### src/rtl/univ_shift_reg_pkg.sv
// Shared definitions for the universal shift register: mode codes,
// sequencer state encoding and the default shift-amount width.
package usr_pkg;

  localparam logic [2:0] MODE_HOLD = 3'd0;
  localparam logic [2:0] MODE_LOAD = 3'd1;
  localparam logic [2:0] MODE_SHL  = 3'd2;
  localparam logic [2:0] MODE_SHR  = 3'd3;
  localparam logic [2:0] MODE_ASHR = 3'd4;
  localparam logic [2:0] MODE_ROTL = 3'd5;
  localparam logic [2:0] MODE_ROTR = 3'd6;
  localparam logic [2:0] MODE_CLR  = 3'd7;

  typedef enum logic {
    ST_IDLE = 1'b0,
    ST_RUN  = 1'b1
  } state_t;

  // Amount field must be able to express 0..width inclusive.
  function automatic int amt_w_for(input int width);
    return $clog2(width) + 1;
  endfunction

  // Shift and rotate modes are the only ones that move bits through sout
  // and the only ones a start request may sequence.
  function automatic logic is_shift_mode(input logic [2:0] m);
    return (m >= MODE_SHL) && (m <= MODE_ROTR);
  endfunction

endpackage

### src/rtl/univ_shift_reg_if.sv
// Control/data bundle between a requester and the universal shift register.
interface univ_shift_reg_if #(
  parameter int WIDTH = 8,
  parameter int AMT_W = usr_pkg::amt_w_for(WIDTH)
);
  logic             en;
  logic [2:0]       mode;
  logic [WIDTH-1:0] d;
  logic             sin;
  logic             start;
  logic [AMT_W-1:0] amt;
  logic [WIDTH-1:0] q;
  logic             sout;
  logic             busy;
  logic             done;
  logic             zero;

  modport master (
    output en, mode, d, sin, start, amt,
    input  q, sout, busy, done, zero
  );

  modport slave (
    input  en, mode, d, sin, start, amt,
    output q, sout, busy, done, zero
  );
endinterface

### src/rtl/univ_shift_reg_step.sv
// One-position datapath step shared by single-cycle operations and the
// sequenced RUN path, so both produce bit-identical results.
module usr_step
  import usr_pkg::*;
#(
  parameter int WIDTH = 8
) (
  input  logic [WIDTH-1:0] q,
  input  logic [2:0]       op,
  input  logic             sin,
  input  logic [WIDTH-1:0] d,
  output logic [WIDTH-1:0] q_next,
  output logic             out_bit,
  output logic             shifted
);

  // Next register value and the bit leaving the register for this op.
  always_comb begin
    q_next  = q;
    out_bit = 1'b0;
    shifted = is_shift_mode(op);
    case (op)
      MODE_HOLD: q_next = q;
      MODE_LOAD: q_next = d;
      MODE_SHL: begin
        q_next  = {q[WIDTH-2:0], sin};
        out_bit = q[WIDTH-1];
      end
      MODE_SHR: begin
        q_next  = {sin, q[WIDTH-1:1]};
        out_bit = q[0];
      end
      MODE_ASHR: begin
        q_next  = {q[WIDTH-1], q[WIDTH-1:1]};
        out_bit = q[0];
      end
      MODE_ROTL: begin
        q_next  = {q[WIDTH-2:0], q[WIDTH-1]};
        out_bit = q[WIDTH-1];
      end
      MODE_ROTR: begin
        q_next  = {q[0], q[WIDTH-1:1]};
        out_bit = q[0];
      end
      MODE_CLR: q_next = '0;
      default:  q_next = q;
    endcase
  end

endmodule

### src/rtl/univ_shift_reg.sv
// Universal shift register with a start/busy/done multi-position sequencer.
//
// state   | meaning
// --------+-----------------------------------------------------------
// ST_IDLE | single-cycle ops on each enabled edge; accepts start
// ST_RUN  | applies latched op once per enabled edge until cnt expires
module univ_shift_reg
  import usr_pkg::*;
#(
  parameter int WIDTH = 8,
  parameter int AMT_W = amt_w_for(WIDTH)
) (
  input logic              clk,
  input logic              reset,
  univ_shift_reg_if.slave  bus
);

  state_t           state;
  logic [2:0]       op_r;
  logic [AMT_W-1:0] cnt;
  logic [WIDTH-1:0] q_r;
  logic             sout_r;
  logic             busy_r;
  logic             done_r;

  logic [2:0]       op_sel;
  logic [WIDTH-1:0] q_next;
  logic             out_bit;
  logic             shifted;

  // During RUN the latched op drives the datapath; mode is ignored.
  assign op_sel = (state == ST_RUN) ? op_r : bus.mode;

  usr_step #(.WIDTH(WIDTH)) u_step (
    .q       (q_r),
    .op      (op_sel),
    .sin     (bus.sin),
    .d       (bus.d),
    .q_next  (q_next),
    .out_bit (out_bit),
    .shifted (shifted)
  );

  // Sequencer, counter and output registers; done is a one-cycle pulse.
  always_ff @(posedge clk or negedge reset) begin
    if (!reset) begin
      state  <= ST_IDLE;
      op_r   <= MODE_HOLD;
      cnt    <= '0;
      q_r    <= '0;
      sout_r <= 1'b0;
      busy_r <= 1'b0;
      done_r <= 1'b0;
    end else begin
      done_r <= 1'b0;
      case (state)
        ST_IDLE: begin
          if (bus.en) begin
            if (bus.start && is_shift_mode(bus.mode)) begin
              // Start edge only latches the request; q moves from next edge.
              op_r <= bus.mode;
              cnt  <= bus.amt;
              if (bus.amt != '0) begin
                state  <= ST_RUN;
                busy_r <= 1'b1;
              end else begin
                done_r <= 1'b1;
              end
            end else begin
              q_r <= q_next;
              if (shifted) sout_r <= out_bit;
            end
          end
        end
        ST_RUN: begin
          if (bus.en) begin
            q_r    <= q_next;
            sout_r <= out_bit;
            cnt    <= cnt - AMT_W'(1);
            if (cnt == AMT_W'(1)) begin
              state  <= ST_IDLE;
              busy_r <= 1'b0;
              done_r <= 1'b1;
            end
          end
        end
        default: state <= ST_IDLE;
      endcase
    end
  end

  assign bus.q    = q_r;
  assign bus.sout = sout_r;
  assign bus.busy = busy_r;
  assign bus.done = done_r;
  assign bus.zero = (q_r == '0);

endmodule

### src/flat_wrapper.sv
// flat-port wrapper written by rule: the top's interface ports become plain ports
module univ_shift_reg_flat import usr_pkg::*;
#(
  parameter int WIDTH = 8,
  parameter int AMT_W = amt_w_for(WIDTH)
)
  (clk, reset, bus_en, bus_mode, bus_d, bus_sin, bus_start, bus_amt, bus_q, bus_sout, bus_busy, bus_done, bus_zero);
  univ_shift_reg_if #(.WIDTH(WIDTH), .AMT_W(AMT_W)) bus_i ();
  input logic clk;
  input logic reset;
  input wire logic [$bits(bus_i.en)-1:0] bus_en;
  input wire logic [$bits(bus_i.mode)-1:0] bus_mode;
  input wire logic [$bits(bus_i.d)-1:0] bus_d;
  input wire logic [$bits(bus_i.sin)-1:0] bus_sin;
  input wire logic [$bits(bus_i.start)-1:0] bus_start;
  input wire logic [$bits(bus_i.amt)-1:0] bus_amt;
  output wire logic [$bits(bus_i.q)-1:0] bus_q;
  output wire logic [$bits(bus_i.sout)-1:0] bus_sout;
  output wire logic [$bits(bus_i.busy)-1:0] bus_busy;
  output wire logic [$bits(bus_i.done)-1:0] bus_done;
  output wire logic [$bits(bus_i.zero)-1:0] bus_zero;
  assign bus_i.en = bus_en;
  assign bus_i.mode = bus_mode;
  assign bus_i.d = bus_d;
  assign bus_i.sin = bus_sin;
  assign bus_i.start = bus_start;
  assign bus_i.amt = bus_amt;
  assign bus_q = bus_i.q;
  assign bus_sout = bus_i.sout;
  assign bus_busy = bus_i.busy;
  assign bus_done = bus_i.done;
  assign bus_zero = bus_i.zero;
  univ_shift_reg #(.WIDTH(WIDTH), .AMT_W(AMT_W)) u_core (.clk(clk), .reset(reset), .bus(bus_i));
endmodule
### config.mk
export PLATFORM = ihp-sg13g2
export DESIGN_NAME = univ_shift_reg_flat
export DESIGN_NICKNAME = d
export VERILOG_FILES = /design/src/rtl/univ_shift_reg_pkg.sv /design/src/rtl/univ_shift_reg_if.sv /design/src/rtl/univ_shift_reg_step.sv /design/src/rtl/univ_shift_reg.sv /design/src/flat_wrapper.sv
export SDC_FILE = /design/constraint.sdc
export NUM_CORES = 1
export LEC_CHECK = 0
export BUFFER_PORTS_ARGS = -buffer_cell sg13g2_buf_2
export CAP_MARGIN = 10
export CORE_MARGIN = 25
export CORE_UTILIZATION = 60
export DETAILED_ROUTE_END_ITERATION = 8
export PLACE_DENSITY = 0.88
export SLEW_MARGIN = 10
export SYNTH_ARGS = -nofsm -noshare
export SYNTH_HDL_FRONTEND = slang
export SYNTH_HIERARCHICAL = 1
export SYNTH_SLANG_ARGS = --single-unit
### constraint.sdc
create_clock -name clk -period 2.3 [get_ports clk]
set_input_delay 0.46 -clock clk [delete_from_list [all_inputs] [get_ports clk]]
set_output_delay 0.46 -clock clk [all_outputs]
set_load 0.01 [all_outputs]
# --- Word-level counts from Yosys, hierarchy flattened ---
# Cells that the tools add are included.
totals:
  ff_bits: 19
  input_bits: 20
  out_inout_bits: 12
  word_cells: 75
classes:
  addsub: 1
  n_lt_le_gt_ge: 4
  n_eq_ne: 15
  mux: 34
  bitwise: 1
  n_reduce_logical: 13
ops:
  columns: ["op", "count"]
  rows:
  - ["case mux 8 bit (8 select lines)", 1]
  - ["two-way mux 8 bit", 3]
  - ["two-way mux 1 bit", 19]
  - ["case mux 8 bit (2 select lines)", 1]
  - ["== test 3 bit (second input constant)", 4]
  - ["two-way mux 4 bit", 3]
  - ["case mux 1 bit (2 select lines)", 5]
  - ["AND reduction 3 bit", 3]
  - ["logical NOT 8 bit", 1]
  - ["inequality test 2 bit (second input constant)", 4]
  - ["case mux 4 bit (2 select lines)", 1]
  - ["== test 3 x 2 -> 1 bit (second input constant)", 2]
  - ["greater-or-equal comparator 3 x 2 -> 1 bit (second input constant)", 2]
  - ["<= comparator 3 bit (second input constant)", 2]
  - ["inequality test 2 x 1 -> 1 bit (second input constant)", 3]
  - ["AND reduction 5 bit", 1]
  - ["== test 4 x 1 -> 1 bit (second input constant)", 1]
  - ["AND reduction 4 bit", 1]
  - ["nonzero test 4 bit", 1]
  - ["subtractor 4 x 1 -> 4 bit (second input constant)", 1]
  - ["== test 3 x 1 -> 1 bit (second input constant)", 1]
  - ["logical AND 1 bit", 3]
  - ["logical NOT 3 bit", 1]
  - ["two-way mux 3 bit", 1]
  - ["other kinds (3)", 3]

# --- Logic depth before layout (Yosys ltp) ---
# Gate-level depths: netlist (run 1).
depth:
  ltp_word: 8
  mapped_depth: 9
  ltp_nobuf: 6

# --- Hierarchy ---
# The synthesis (run 1) kept the hierarchy.
modules_own_cells:
  columns: ["module", "instances", "cells_per_inst", "area_per_inst_um2", "seq_area_each_um2"]
  rows:
  - ["univ_shift_reg", 1, 89, 1785.3, 930.8]
  - ["usr_step", 1, 64, 787.3, 0.0]

# --- Worst setup path before layout (run 1) ---
# OpenSTA, ideal clock, no wires.
synth_timing:
  path_kind: "register to register"
  from: "reg u_core.state"
  to: "reg u_core.sout_r (netlist: u_core/bus.sout)"
  setup_time_ns: 0.122
  t_arrival_ns: 1.254
  required_ns: 2.178
  path_slack_ns: 0.925
  stages_incl_launch_ff: 10
  synth_period_minus_slack_ns: 1.375
  path_cell_list: "dfrbpq_1 > buf_4 > buf_1 > mux2_1 > buf_4 > nand3_1 > and2_1 > o21ai_1 > a21o_1 > mux2_1"
synth_via:
  word_cells_on_any_way: 23
synth_rtl:
  columns: ["item", "line", "source"]
  rows:
  - ["start, declared", "univ_shift_reg.sv:18", "state_t state;"]
  - ["start signal, assigned", "univ_shift_reg.sv:47", "state <= ST_IDLE;"]
  - ["start signal, assigned", "univ_shift_reg.sv:64", "state <= ST_RUN;"]
  - ["start signal, assigned", "univ_shift_reg.sv:81", "state <= ST_IDLE;"]
  - ["two-way mux 3 bit (*)", "univ_shift_reg.sv:32", "assign op_sel = (state == ST_RUN) ? op_r : bus.mode;"]
  - ["net u_core.op_sel[0]", "univ_shift_reg.sv:26", "logic [2:0] op_sel;"]
  - ["greater-or-equal comparator 3 x 2 -> 1 bit or <= comparator 3 bit (tied branches)", "univ_shift_reg_pkg.sv:27", "return (m >= MODE_SHL) && (m <= MODE_ROTR);"]
  - ["logical AND 1 bit (*)", "univ_shift_reg_pkg.sv:27", null]
  - ["net u_core.shifted", "univ_shift_reg.sv:29", "logic shifted;"]
  - ["inequality test 2 x 1 -> 1 bit (no source line) (*)", null, null]
  - ["AND reduction 4 bit (no source line) (*)", null, null]
  - ["end signal, assigned", "univ_shift_reg.sv:71", "if (shifted) sout_r <= out_bit;"]
  - ["end signal, assigned", "univ_shift_reg.sv:78", "sout_r <= out_bit;"]
  - ["end, declared", "univ_shift_reg.sv:22", "logic sout_r;"]
# The timed path passes the listed nets; every way through them passes the cells marked *. The select of a mux whose other input is x is not followed.
# A chain may end at the register's enable or synchronous reset.

# --- Final worst setup path (run 1) ---
layout_timing:
  from: "in bus_mode[1]"
  to: "reg u_core.sout_r (netlist: u_core/bus.sout)"
layout_via:
  elab_chain_cells: 8
  word_cells_on_any_way: 24
layout_lines:
  columns: ["item", "line", "source"]
  rows:
  - ["start, declared", "flat_wrapper.sv:12", "input wire logic [$bits(bus_i.mode)-1:0] bus_mode;"]
  - ["two-way mux 3 bit (*)", "univ_shift_reg.sv:32", null]
  - ["net u_core.op_sel[1]", "univ_shift_reg.sv:26", null]
  - ["== test 3 bit or == test 3 x 2 -> 1 bit (tied branches)", "univ_shift_reg_step.sv:22", "case (op)"]
  - ["OR reduction 3 bit (no source line) or OR reduction 2 bit (tied branches)", null, null]
  - ["case mux 1 bit (2 select lines) (*)", "univ_shift_reg_step.sv:22", null]
  - ["net u_core.out_bit", "univ_shift_reg.sv:28", "logic out_bit;"]
  - ["two-way mux 1 bit", "univ_shift_reg.sv:71", null]
  - ["two-way mux 1 bit", "univ_shift_reg.sv:59", "if (bus.start && is_shift_mode(bus.mode)) begin"]
  - ["two-way mux 1 bit", "univ_shift_reg.sv:58", "if (bus.en) begin"]
  - ["case mux 1 bit (2 select lines) (*)", "univ_shift_reg.sv:56", "case (state)"]
# Marks and branches as above.

==> results.yml, run 1 <==
sta:
  setup_violations: 0
  rsz0062_at_grt: "no"
  drv_fanout: 0
  setup_tns_ns: 0
  worstMarginPinSlew_ns: 0.249
  timing.final.max_slew_violations: 0
  fin_hold_ws_ns: 0.318
  final.period_utilization: 0.592
  hold_viol_final: 0
  relative_slew_slack: 0.901
  worst_clock_skew_ns: 0.00323
  post-route-min-period_ns: 1.36
  max_freq_mhz: 735
synthesis:
  mappedNetlistArea_mm2: 0.00257
  syn_inst: 153
  mappedNetlistNets: 173
  postSynth.topFlopCell: "dfrbpq_1"
  yosysWarnings: 5
  syn_area_per_cell_um2: 16.8
  synth-seq-area-share: 0.362
  ys_seq_elements: 19
  netlist_top_cells_area: "dfrbpq_1 (36%), mux2_1 (9.9%), mux4_1 (7.4%)"
  synth_most_common_cell: "dfrbpq_1"
  post-synth-top-area-cell: "dfrbpq_1"
  synth.cells.most_frequent: "dfrbpq_1 (19), a21oi_1 (15), mux2_1 (14), nor2_1 (12), nor3_1 (10)"
  synth_cell_types: 31
  synth.top_cell.area_share: 0.362
clocking:
  tritoncts_num_sinks: 19
  cts.htree.levels: 2
  tritoncts.num_buffers: 5
  clock_latency_at_the_later_pin_of_the_worst_skew_pair_ns: 0.20
  cts_tree: "built"
  cts.path.max_buffers: 2
  cts_hold_buffers: 0
  ctsResizeCount: 0
  cts.reportedPaths.clkPinSlew_ns: 0.06
  post_cts.repair.setup_buffers: 0
  root_buffer: "buf_2"
worst_hold_path:
  worst_min_path_start: "u_core/bus.busy"
  min_path_cells: 2
  min_delay_worst_endpoint: "u_core/bus.busy"
  hold_class: "register to register"
critical_path:
  critical_path.reg2reg.endpoint: "u_core/bus.sout"
  arr_time_crit_path_ns: 1.44
  ff2ff_path_depth: 7
  critical_path.slowest_cell: "mux2_2"
  critical_path_cell_by_cell: "buf_2, mux2_2, buf_1, nor2b_2, and2_1, o21ai_1, o21ai_1, mux2_1"
  worst_r2r_startpoint: "u_core/state"
  startpoint_type: "input port"
  critical_path_class: "input port to register"
  worst-r2r-setup-slack_ns: 0.98
  path_max_fanout: 8
  worst_path_largest_cell_delay_ns: 0.20
  path_common_cell: "o21ai_1"
  critical_path_required_ns: 2.38
  cp-end-kind: "register"
place:
  dpl.hpwl_um: 4020
  postPlaceCellArea_mm2: 0.00277
  gp_congestion: 0.473
  port_buffers: 31
floorplan:
  die-width_um: 115
  initial_utilization: 0.656
  fp-row-count: 16
  die-height_um: 115
  core-area_mm2: 0.00392
  floorplan.io_pins: 32
  floorplan.die_area_mm2: 0.0133
  tapCellCount: 0
layout:
  areaGrowthSynthToFinish_pct: 9.45
  antennaDiodeCount: 0
  fin_nets: 213
  register_area_um2: 931
  fillers: 195
  area_of_the_multi_input_gates_mm2: 0.00144
  design_area_mm2: 0.00282
  share_of_layout_cells_above_drive_strength_1: 0.229
routing:
  drt-metal2-wl_um: 2780
  routed-wl-metal3_um: 2240
  remaining_antenna_violation_count_after_routing: 0
  avgViaCountPerCell: 6.60
  detailedRoute.firstIterationViolations: 102
  wire_per_inst_um: 26.7
  drt-total-wl_um: 5130
  routed-via-count: 1267
  wl_metal4_um: 110
  drt_pass1_iterations: 4
  post-route-drc-count: 0
global_route:
  antenna_found_initial: 0
  global_route.usage.total: 0.0526
  grt_pass1_wl_um: 8130
  grt_overflow: 0
  grt_start_max_net_pins: 9
  first_global_vias: 1270
power:
  leakage_nw: 83.9
  vdd_ir_drop_max_mv: 6.52
  overall_power_after_layout_mw: 1.79
  p_per_area_mw_per_mm2: 636
flow_run:
  cap_viol_max_count: 0
run_status:
  outcome: "finished clean"
## sequential cells by signal (all words and copies together) (netlist names)
name / cells
u_core/state: 1
u_core/bus.busy: 1
u_core/op_r: 3
u_core/bus.q: 8
u_core/cnt: 4
u_core/bus.done: 1
u_core/bus.sout: 1
## power by group
part           internal [mW]  switching, mW
sequential             0.665          0.128
clock                 0.0445         0.0716
combinational          0.471          0.411
total                   1.18          0.610
## cell usage in the layout, fill, tap and decap left out
cell type / synthesis / final
dfrbpq_1: 19 / 19
mux2_2: 2 / 2
a21o_1: 7 / 7
a21oi_1: 15 / 15
buf_1: 1 / 12
nor3_1: 10 / 10
inv_1: 2 / 3
a221oi_1: 1 / 1
nand3b_1: 3 / 3
inv_4: 1 / 1
or4_1: 1 / 1
nand2_1: 7 / 7
or3_2: 1 / 1
mux4_1: 5 / 5
and2_1: 4 / 4
or2_1: 2 / 2
nand2b_1: 5 / 5
and3_1: 1 / 1
nor2_1: 12 / 12
a22oi_1: 5 / 5
nor2b_2: 2 / 2
nand3_1: 3 / 3
buf_2: 2 / 36
nor2b_1: 5 / 5
nor2_2: 2 / 2
mux2_1: 14 / 14
nor4_1: 6 / 6
o21ai_1: 8 / 8
## per-layer routing
metal / GRT usage / vias up / part of all wire
Metal1: - / 654 / -
Metal2: 0.130 / 585 / 0.54
Metal3: 0.0851 / 28 / 0.44
Metal4: 0 / 0 / 0.021
Metal5: 0 / - / 0
## final cells by class
class	count	area share
clock buffers	5	0.0161
clock inverters	1	0.00193
inverters	3	0.00773
multi-input cells	121	0.513
flip-flops and latches	19	0.331
repair buffers	43	0.131
## kinds of logic (layout without fill, tap and decap cells)
logic type	after synthesis	after routing	synth area share
compound gates	36	36	0.142
buf+inv	13	52	0.0769
flops	19	19	0.362
mux	21	21	0.188
simple gates	64	64	0.231
## worst max-delay path: cells and delay by family
kind	cells	cell delay, ns
buf+inv	2	0.27
simple gates	2	0.26
compound gates	2	0.13
mux	2	0.32
## through the flow
| step | utilization | setup slack (ns) | std cells |
|---|---|---|---|
| 2_1_floorplan | - | 0.925 | 153 |
| 3_3_place_gp | 0.706 | 0.792 | 186 |
| 3_5_place_dp | 0.706 | 0.739 | 186 |
| 5_1_grt | 0.719 | 0.895 | 192 |
| 4_1_cts | 0.719 | 0.954 | 192 |
| 6_report | 0.719 | 0.939 | 192 |
## how the worst max path moves through the flow
stage,startpoint,to,slack [ns],cells after the start
after floorplan,u_core/state,u_core/bus.sout,0.92,9
after global placement,bus_mode[0],u_core/bus.q[0],0.79,7
after detailed placement,bus_mode[0],u_core/bus.q[0],0.74,7
after CTS,bus_mode[0],u_core/bus.q[2],0.95,7
after global routing,bus_mode[1],u_core/bus.sout,0.90,8
final,bus_mode[1],u_core/bus.sout,0.94,8
Note: power is estimated with default switching activity, not from simulation.
==> inputs of run 2 (changes only) <==
Settings changed: ABC_AREA set to 1, CORE_UTILIZATION 60 to 55, PLACE_DENSITY 0.88 to 0.83.
Clock period 2.3 ns to 1.3 ns, I/O delays scaled along.
==> run 2 against run 1 <==
- die area rose by 1.9%
- critical path depth rose by 3
- worst setup slack got worse by 0.81 ns
- cell area rose by 1.7%
- first-iteration DRC count fell by 5.9%
- synthesized cell count rose by 29%
- via count rose by 3.2%
- sequential share of layout area fell by 0.54 points
- count of clock-buffer cells in the layout did not move
- sequential power rose by 60%
- power rose by 57%
- cell count rose by 26%
- largest power group unchanged
==> results.yml, run 2 <==
place:
  port_buffers: 31
  dpl.hpwl_um: 3740
  place_ws_ns: 0.0362
  dpl.cell_count: 236
  postPlaceCellArea_mm2: 0.00281
  gp_congestion: 0.461
global_route:
  antenna_found_initial: 0
  first_global_vias: 1273
  grt_pass1_wl_um: 7750
  grt_overflow: 0
  grt_start_max_net_pins: 9
  global_route.usage.total: 0.0496
sta:
  max_freq_mhz: 856
  fin_hold_ws_ns: 0.250
  setup_tns_ns: 0
  hold_viol_final: 0
  relative_slew_slack: 0.913
  setup_violations: 0
  worst_clock_skew_ns: 0.0125
  rsz0062_at_grt: "no"
  timing.final.ws_setup_ns: 0.132
  drv_fanout: 0
  worstMarginPinSlew_ns: 0.218
  post-route-min-period_ns: 1.17
  timing.final.max_slew_violations: 0
  final.period_utilization: 0.899
critical_path:
  critical_path_class: "register to register"
  critical_path_cell_by_cell: "nand2_1, o21ai_1, buf_8, inv_8, nor2_2, nand2_2, nand2_2, nand2_1, nand2_1, nand4_1, nand2_1"
  critical_path.reg2reg.endpoint: "u_core/bus.sout"
  startpoint_type: "register"
  timing.critical_path.from: "u_core/state"
  critical_path_required_ns: 1.38
  path_max_fanout: 8
  ff2ff_path_depth: 11
  worst_r2r_startpoint: "u_core/state"
  path_common_cell: "nand2_1"
  arr_time_crit_path_ns: 1.25
  worst_path_largest_cell_delay_ns: 0.25
  cp-end-kind: "register"
  worst-r2r-setup-slack_ns: 0.13
  critical_path.slowest_cell: "dfrbpq_1"
power:
  net_switching_mw: 1.04
  p_int_mw: 1.77
  p_per_area_mw_per_mm2: 984
  overall_power_after_layout_mw: 2.82
  switching_share: 0.370
  leakage_nw: 99.2
  seqPwrFrac: 0.450
  vdd_ir_drop_max_mv: 13.9
  combPwrFrac: 0.475
  power.clock.fraction: 0.075
layout:
  fin_util: 0.678
  max_reg_flops: 8
  final-instance-count-excl-fill: 242
  layout.cells.most_common: "nand2_1"
  design_area_mm2: 0.00286
  areaGrowthSynthToFinish_pct: 17.5
  antennaDiodeCount: 0
  share_of_layout_cells_above_drive_strength_1: 0.244
  most_frequent_cells_in_the_layout: "nand2_1 (54), buf_2 (36), nand3_1 (20)"
  fillers: 230
  fin_nets: 263
floorplan:
  fp-row-count: 17
  initial_utilization: 0.577
  floorplan.die_area_mm2: 0.0136
  tapCellCount: 0
  die-height_um: 117
  floorplan.io_pins: 32
  core-area_mm2: 0.00423
  die-width_um: 117
routing:
  drt_pass1_iterations: 4
  avgViaCountPerCell: 5.40
  wire_per_inst_um: 19.3
  remaining_antenna_violation_count_after_routing: 0
  drt-total-wl_um: 4660
  post-route-drc-count: 0
  routed-via-count: 1307
  detailedRoute.firstIterationViolations: 96
synthesis:
  synth_most_common_cell: "nand2_1"
  netlist_top_cells_area: "dfrbpq_1 (38%), nand2_1 (16%), nand3_1 (7.4%)"
  yosysWarnings: 5
  synth.cells.most_frequent: "nand2_1 (55), nand3_1 (20), dfrbpq_1 (19), nor2_1 (18)"
  mappedNetlistArea_mm2: 0.00244
  synth-seq-area-share: 0.382
  synth_cell_types: 24
  postSynth.topFlopCell: "dfrbpq_1"
  ys_seq_elements: 19
  syn_area_per_cell_um2: 12.3
  synth.top_cell.area_share: 0.382
  mappedNetlistNets: 218
  post-synth-top-area-cell: "dfrbpq_1"
  syn_inst: 198
clocking:
  post_cts.repair.setup_buffers: 0
  root_buffer: "buf_2"
  tritoncts_num_sinks: 19
  clock_latency_at_the_later_pin_of_the_worst_skew_pair_ns: 0.20
  cts.reportedPaths.clkPinSlew_ns: 0.06
  cts_tree: "built"
  cts.htree.levels: 2
  tritoncts.num_buffers: 5
  cts.path.max_buffers: 2
run_status:
  outcome: "finished clean"
worst_hold_path:
  min_path_cells: 3
  min_delay_worst_endpoint: "u_core/op_r[1]"
  hold_class: "input port to register"
  worst_min_path_start: "bus_mode[1]"
flow_run:
  cap_viol_max_count: 0
## run 2: changes by cell type in the layout (fill, tap and decap cells not counted), sizes merged, moves of 7 or more
cell   change
nor2       +9
nor3       -9
inv       +18
mux2      -16
nand3     +17
nand2     +55
a21oi      -9
a21o       -7
nor2b      +8
o21ai      +8
## run 2: logic make-up after synthesis
logic type | Yosys count | synth area share
AOI/OAI and AO/OA | 22 | 0.0819
xor gates and xnor gates | 2 | 0.0119
buffers and inverters | 23 | 0.0707
DFF | 19 | 0.382
and+or+nand+nor | 132 | 0.453
## run 2: cell type report
class	instances	area [um^2]	share of cell area
Multi-Input combinational cell	156	1340	0.467
Inverter	21	142	0.0494
Timing Repair Buffer	40	403	0.141
Clock inverter	1	5.44	0.00190
Clock buffer	5	45.4	0.0158
Sequential cell	19	931	0.325
## run 2: metal layers
metal	up-vias	wire length, um	track usage
Metal3	28	1870	0.0715
Metal2	544	2710	0.135
Metal1	735	-	-
Metal5	-	0	0
Metal4	0	85	0
## run 2: repair_timing
action,4_1_cts,5_1_grt
endpoints found under the setup margin,0,4
resized for setup,0,1
hold buffers,0,0
## run 2: worst max-delay path: cells and delay by family, from the launching register on
kind            cells  cell delay, ns
simple gates        8            0.56
compound gates      1            0.07
flops               1            0.25
buf+inv             2            0.15
## run 2: worst max path at each step
stage,slack [ns],end
global route,0.04,u_core/bus.q[4]
global placement,0.08,u_core/bus.sout
floorplan,0.002,u_core/bus.sout
detailed placement,0.04,u_core/bus.sout
finish,0.13,u_core/bus.sout
CTS,0.11,u_core/cnt[3]
## run 2: power by group through the flow
stage                     combinational [mW]  sequential [mW]  clock [mW]
after floorplan                        0.919             1.26           0
after global placement                  1.32             1.28           0
after detailed placement                1.34             1.28           0
after CTS                               1.34             1.27       0.214
after global routing                    1.51             1.30       0.232
final                                   1.34             1.27       0.212
==> inputs of run 3 (changes only) <==
Clock period 1.3 ns to 1.2 ns, I/O delays scaled along.
==> run 3 against run 2 <==
- cell count rose by 6.6%
- maximum frequency fell by 2.1%
- critical path type unchanged
- count of clock-buffer cells in the layout rose by 2
==> results.yml, run 3 (synthesized netlist as in run 2, its figures left out) <==
place:
  place_ws_ns: -0.0359
  gp_congestion: 0.478
  dpl.hpwl_um: 3930
  port_buffers: 31
  dpl.cell_count: 243
  postPlaceCellArea_mm2: 0.00283
run_status:
  outcome: "finished clean"
sta:
  final.period_utilization: 0.994
  hold_viol_final: 0
  worstMarginPinSlew_ns: 0.248
  setup_violations: 0
  post-route-min-period_ns: 1.19
  drv_fanout: 0
  setup_tns_ns: 0
  relative_slew_slack: 0.901
  worst_clock_skew_ns: 0.00462
  timing.final.max_slew_violations: 0
  max_freq_mhz: 838
  rsz0062_at_grt: "yes"
  fin_hold_ws_ns: 0.223
  timing.final.ws_setup_ns: 0.00727
global_route:
  grt_overflow: 0
  grt_start_max_net_pins: 9
  global_route.usage.total: 0.0524
  antenna_found_initial: 0
  first_global_vias: 1357
  grt_pass1_wl_um: 8080
clocking:
  root_buffer: "buf_2"
  clock_latency_at_the_later_pin_of_the_worst_skew_pair_ns: 0.20
  cts_hold_buffers: 0
  cts.path.max_buffers: 2
  cts.reportedPaths.clkPinSlew_ns: 0.06
  cts.htree.levels: 2
  tritoncts_num_sinks: 19
  tritoncts.num_buffers: 5
  cts_tree: "built"
layout:
  final-instance-count-excl-fill: 258
  fin_util: 0.709
  max_reg_flops: 8
  fin_nets: 277
  most_frequent_cells_in_the_layout: "nand2_1 (48), buf_2 (36), buf_1 (21)"
  antennaDiodeCount: 0
  layout.cells.most_common: "nand2_1"
  share_of_layout_cells_above_drive_strength_1: 0.260
  design_area_mm2: 0.00300
  areaGrowthSynthToFinish_pct: 22.9
critical_path:
  path_max_fanout: 8
  critical_path.slowest_cell: "dfrbpq_2"
  critical_path_cell_by_cell: "o21ai_1, buf_8, inv_4, nor2_2, nand2_2, buf_1, nor2b_1, nor2_1, nand3_1, inv_1, o21ai_1"
  path_delay_family: "simple AND/OR/NAND/NOR gates"
  critical_path.reg2reg.endpoint: "u_core/bus.q[1]"
  cp.buffers_inverters: 4
  worst-r2r-setup-slack_ns: 0.007
  cp-end-kind: "register"
  path_common_cell: "o21ai_1"
  ff2ff_path_depth: 11
  critical_path_class: "register to register"
  critical_path.endpoint: "u_core/bus.q[1]"
  worst_r2r_startpoint: "u_core/state"
  critical_path_required_ns: 1.27
  timing.critical_path.from: "u_core/state"
  arr_time_crit_path_ns: 1.27
  startpoint_type: "register"
  cp.depth: 11
  worst_path_largest_cell_delay_ns: 0.24
routing:
  wl_metal4_um: 152
  drt-metal2-wl_um: 2840
  wire_per_inst_um: 19.8
  remaining_antenna_violation_count_after_routing: 0
  routed-via-count: 1436
  drt-total-wl_um: 5110
  routed-wl-metal3_um: 2110
  detailedRoute.firstIterationViolations: 108
  avgViaCountPerCell: 5.57
  post-route-drc-count: 0
  drt_pass1_iterations: 4
floorplan:
  fp-row-count: 17
  core-area_mm2: 0.00423
  floorplan.io_pins: 32
  tapCellCount: 0
  die-width_um: 117
  initial_utilization: 0.577
  floorplan.die_area_mm2: 0.0136
  die-height_um: 117
worst_hold_path:
  hold_class: "input port to register"
power:
  overall_power_after_layout_mw: 3.24
  vdd_ir_drop_max_mv: 9.90
  leakage_nw: 90.5
  p_per_area_mw_per_mm2: 1080
flow_run:
  cap_viol_max_count: 0
==> run 3: cell types whose count changed in the layout (fill, tap and decap cells not counted), sizes merged <==
| cell | before | now |
|---|---|---|
| buf | 45 | 61 |
==> run 3: per-layer routing <==
layer / track usage / part of all wire
Metal5: 0 / 0.0018
Metal4: 0 / 0.030
Metal3: 0.0787 / 0.41
Metal2: 0.138 / 0.56
==> run 3: layout make-up <==
cell class,instances,area [um^2]
inverter,21,143
multi-input combinational,156,1360
clock inverter,1,5.44
fill,235,1230
timing repair buffer,54,495
sequential,19,933
clock buffer,7,59.9
==> run 3: worst min path at each step <==
stage,startpoint,to,cells after the start
floorplan,u_core/cnt[2],u_core/cnt[2],2
global placement,u_core/bus.busy,u_core/bus.busy,2
detailed placement,u_core/bus.busy,u_core/bus.busy,2
CTS,bus_mode[1],u_core/op_r[1],3
global route,bus_mode[1],u_core/op_r[1],3
finish,bus_mode[1],u_core/op_r[1],3
==> run 3: where the power goes <==
| group | switching [mW] | internal (mW) |
|---|---|---|
| sequential | 0.191 | 1.20 |
| combinational | 0.889 | 0.701 |
| clock | 0.148 | 0.104 |
| total | 1.23 | 2.01 |
==> run 3: what timing repair did <==
item                                    in CTS  in global routing
setup buffers                                0                  7
gates resized for setup                      0                 10
endpoints found under the setup margin       0                  9
==> run 3: worst register-to-register path: stages, from the launching register on <==
cell	delay, ns
dfrbpq_2	0.24
o21ai_1	0.15
buf_8	0.13
inv_4	0.03
nor2_2	0.07
nand2_2	0.10
buf_1	0.09
nor2b_1	0.07
nor2_1	0.05
nand3_1	0.04
inv_1	0.03
o21ai_1	0.07
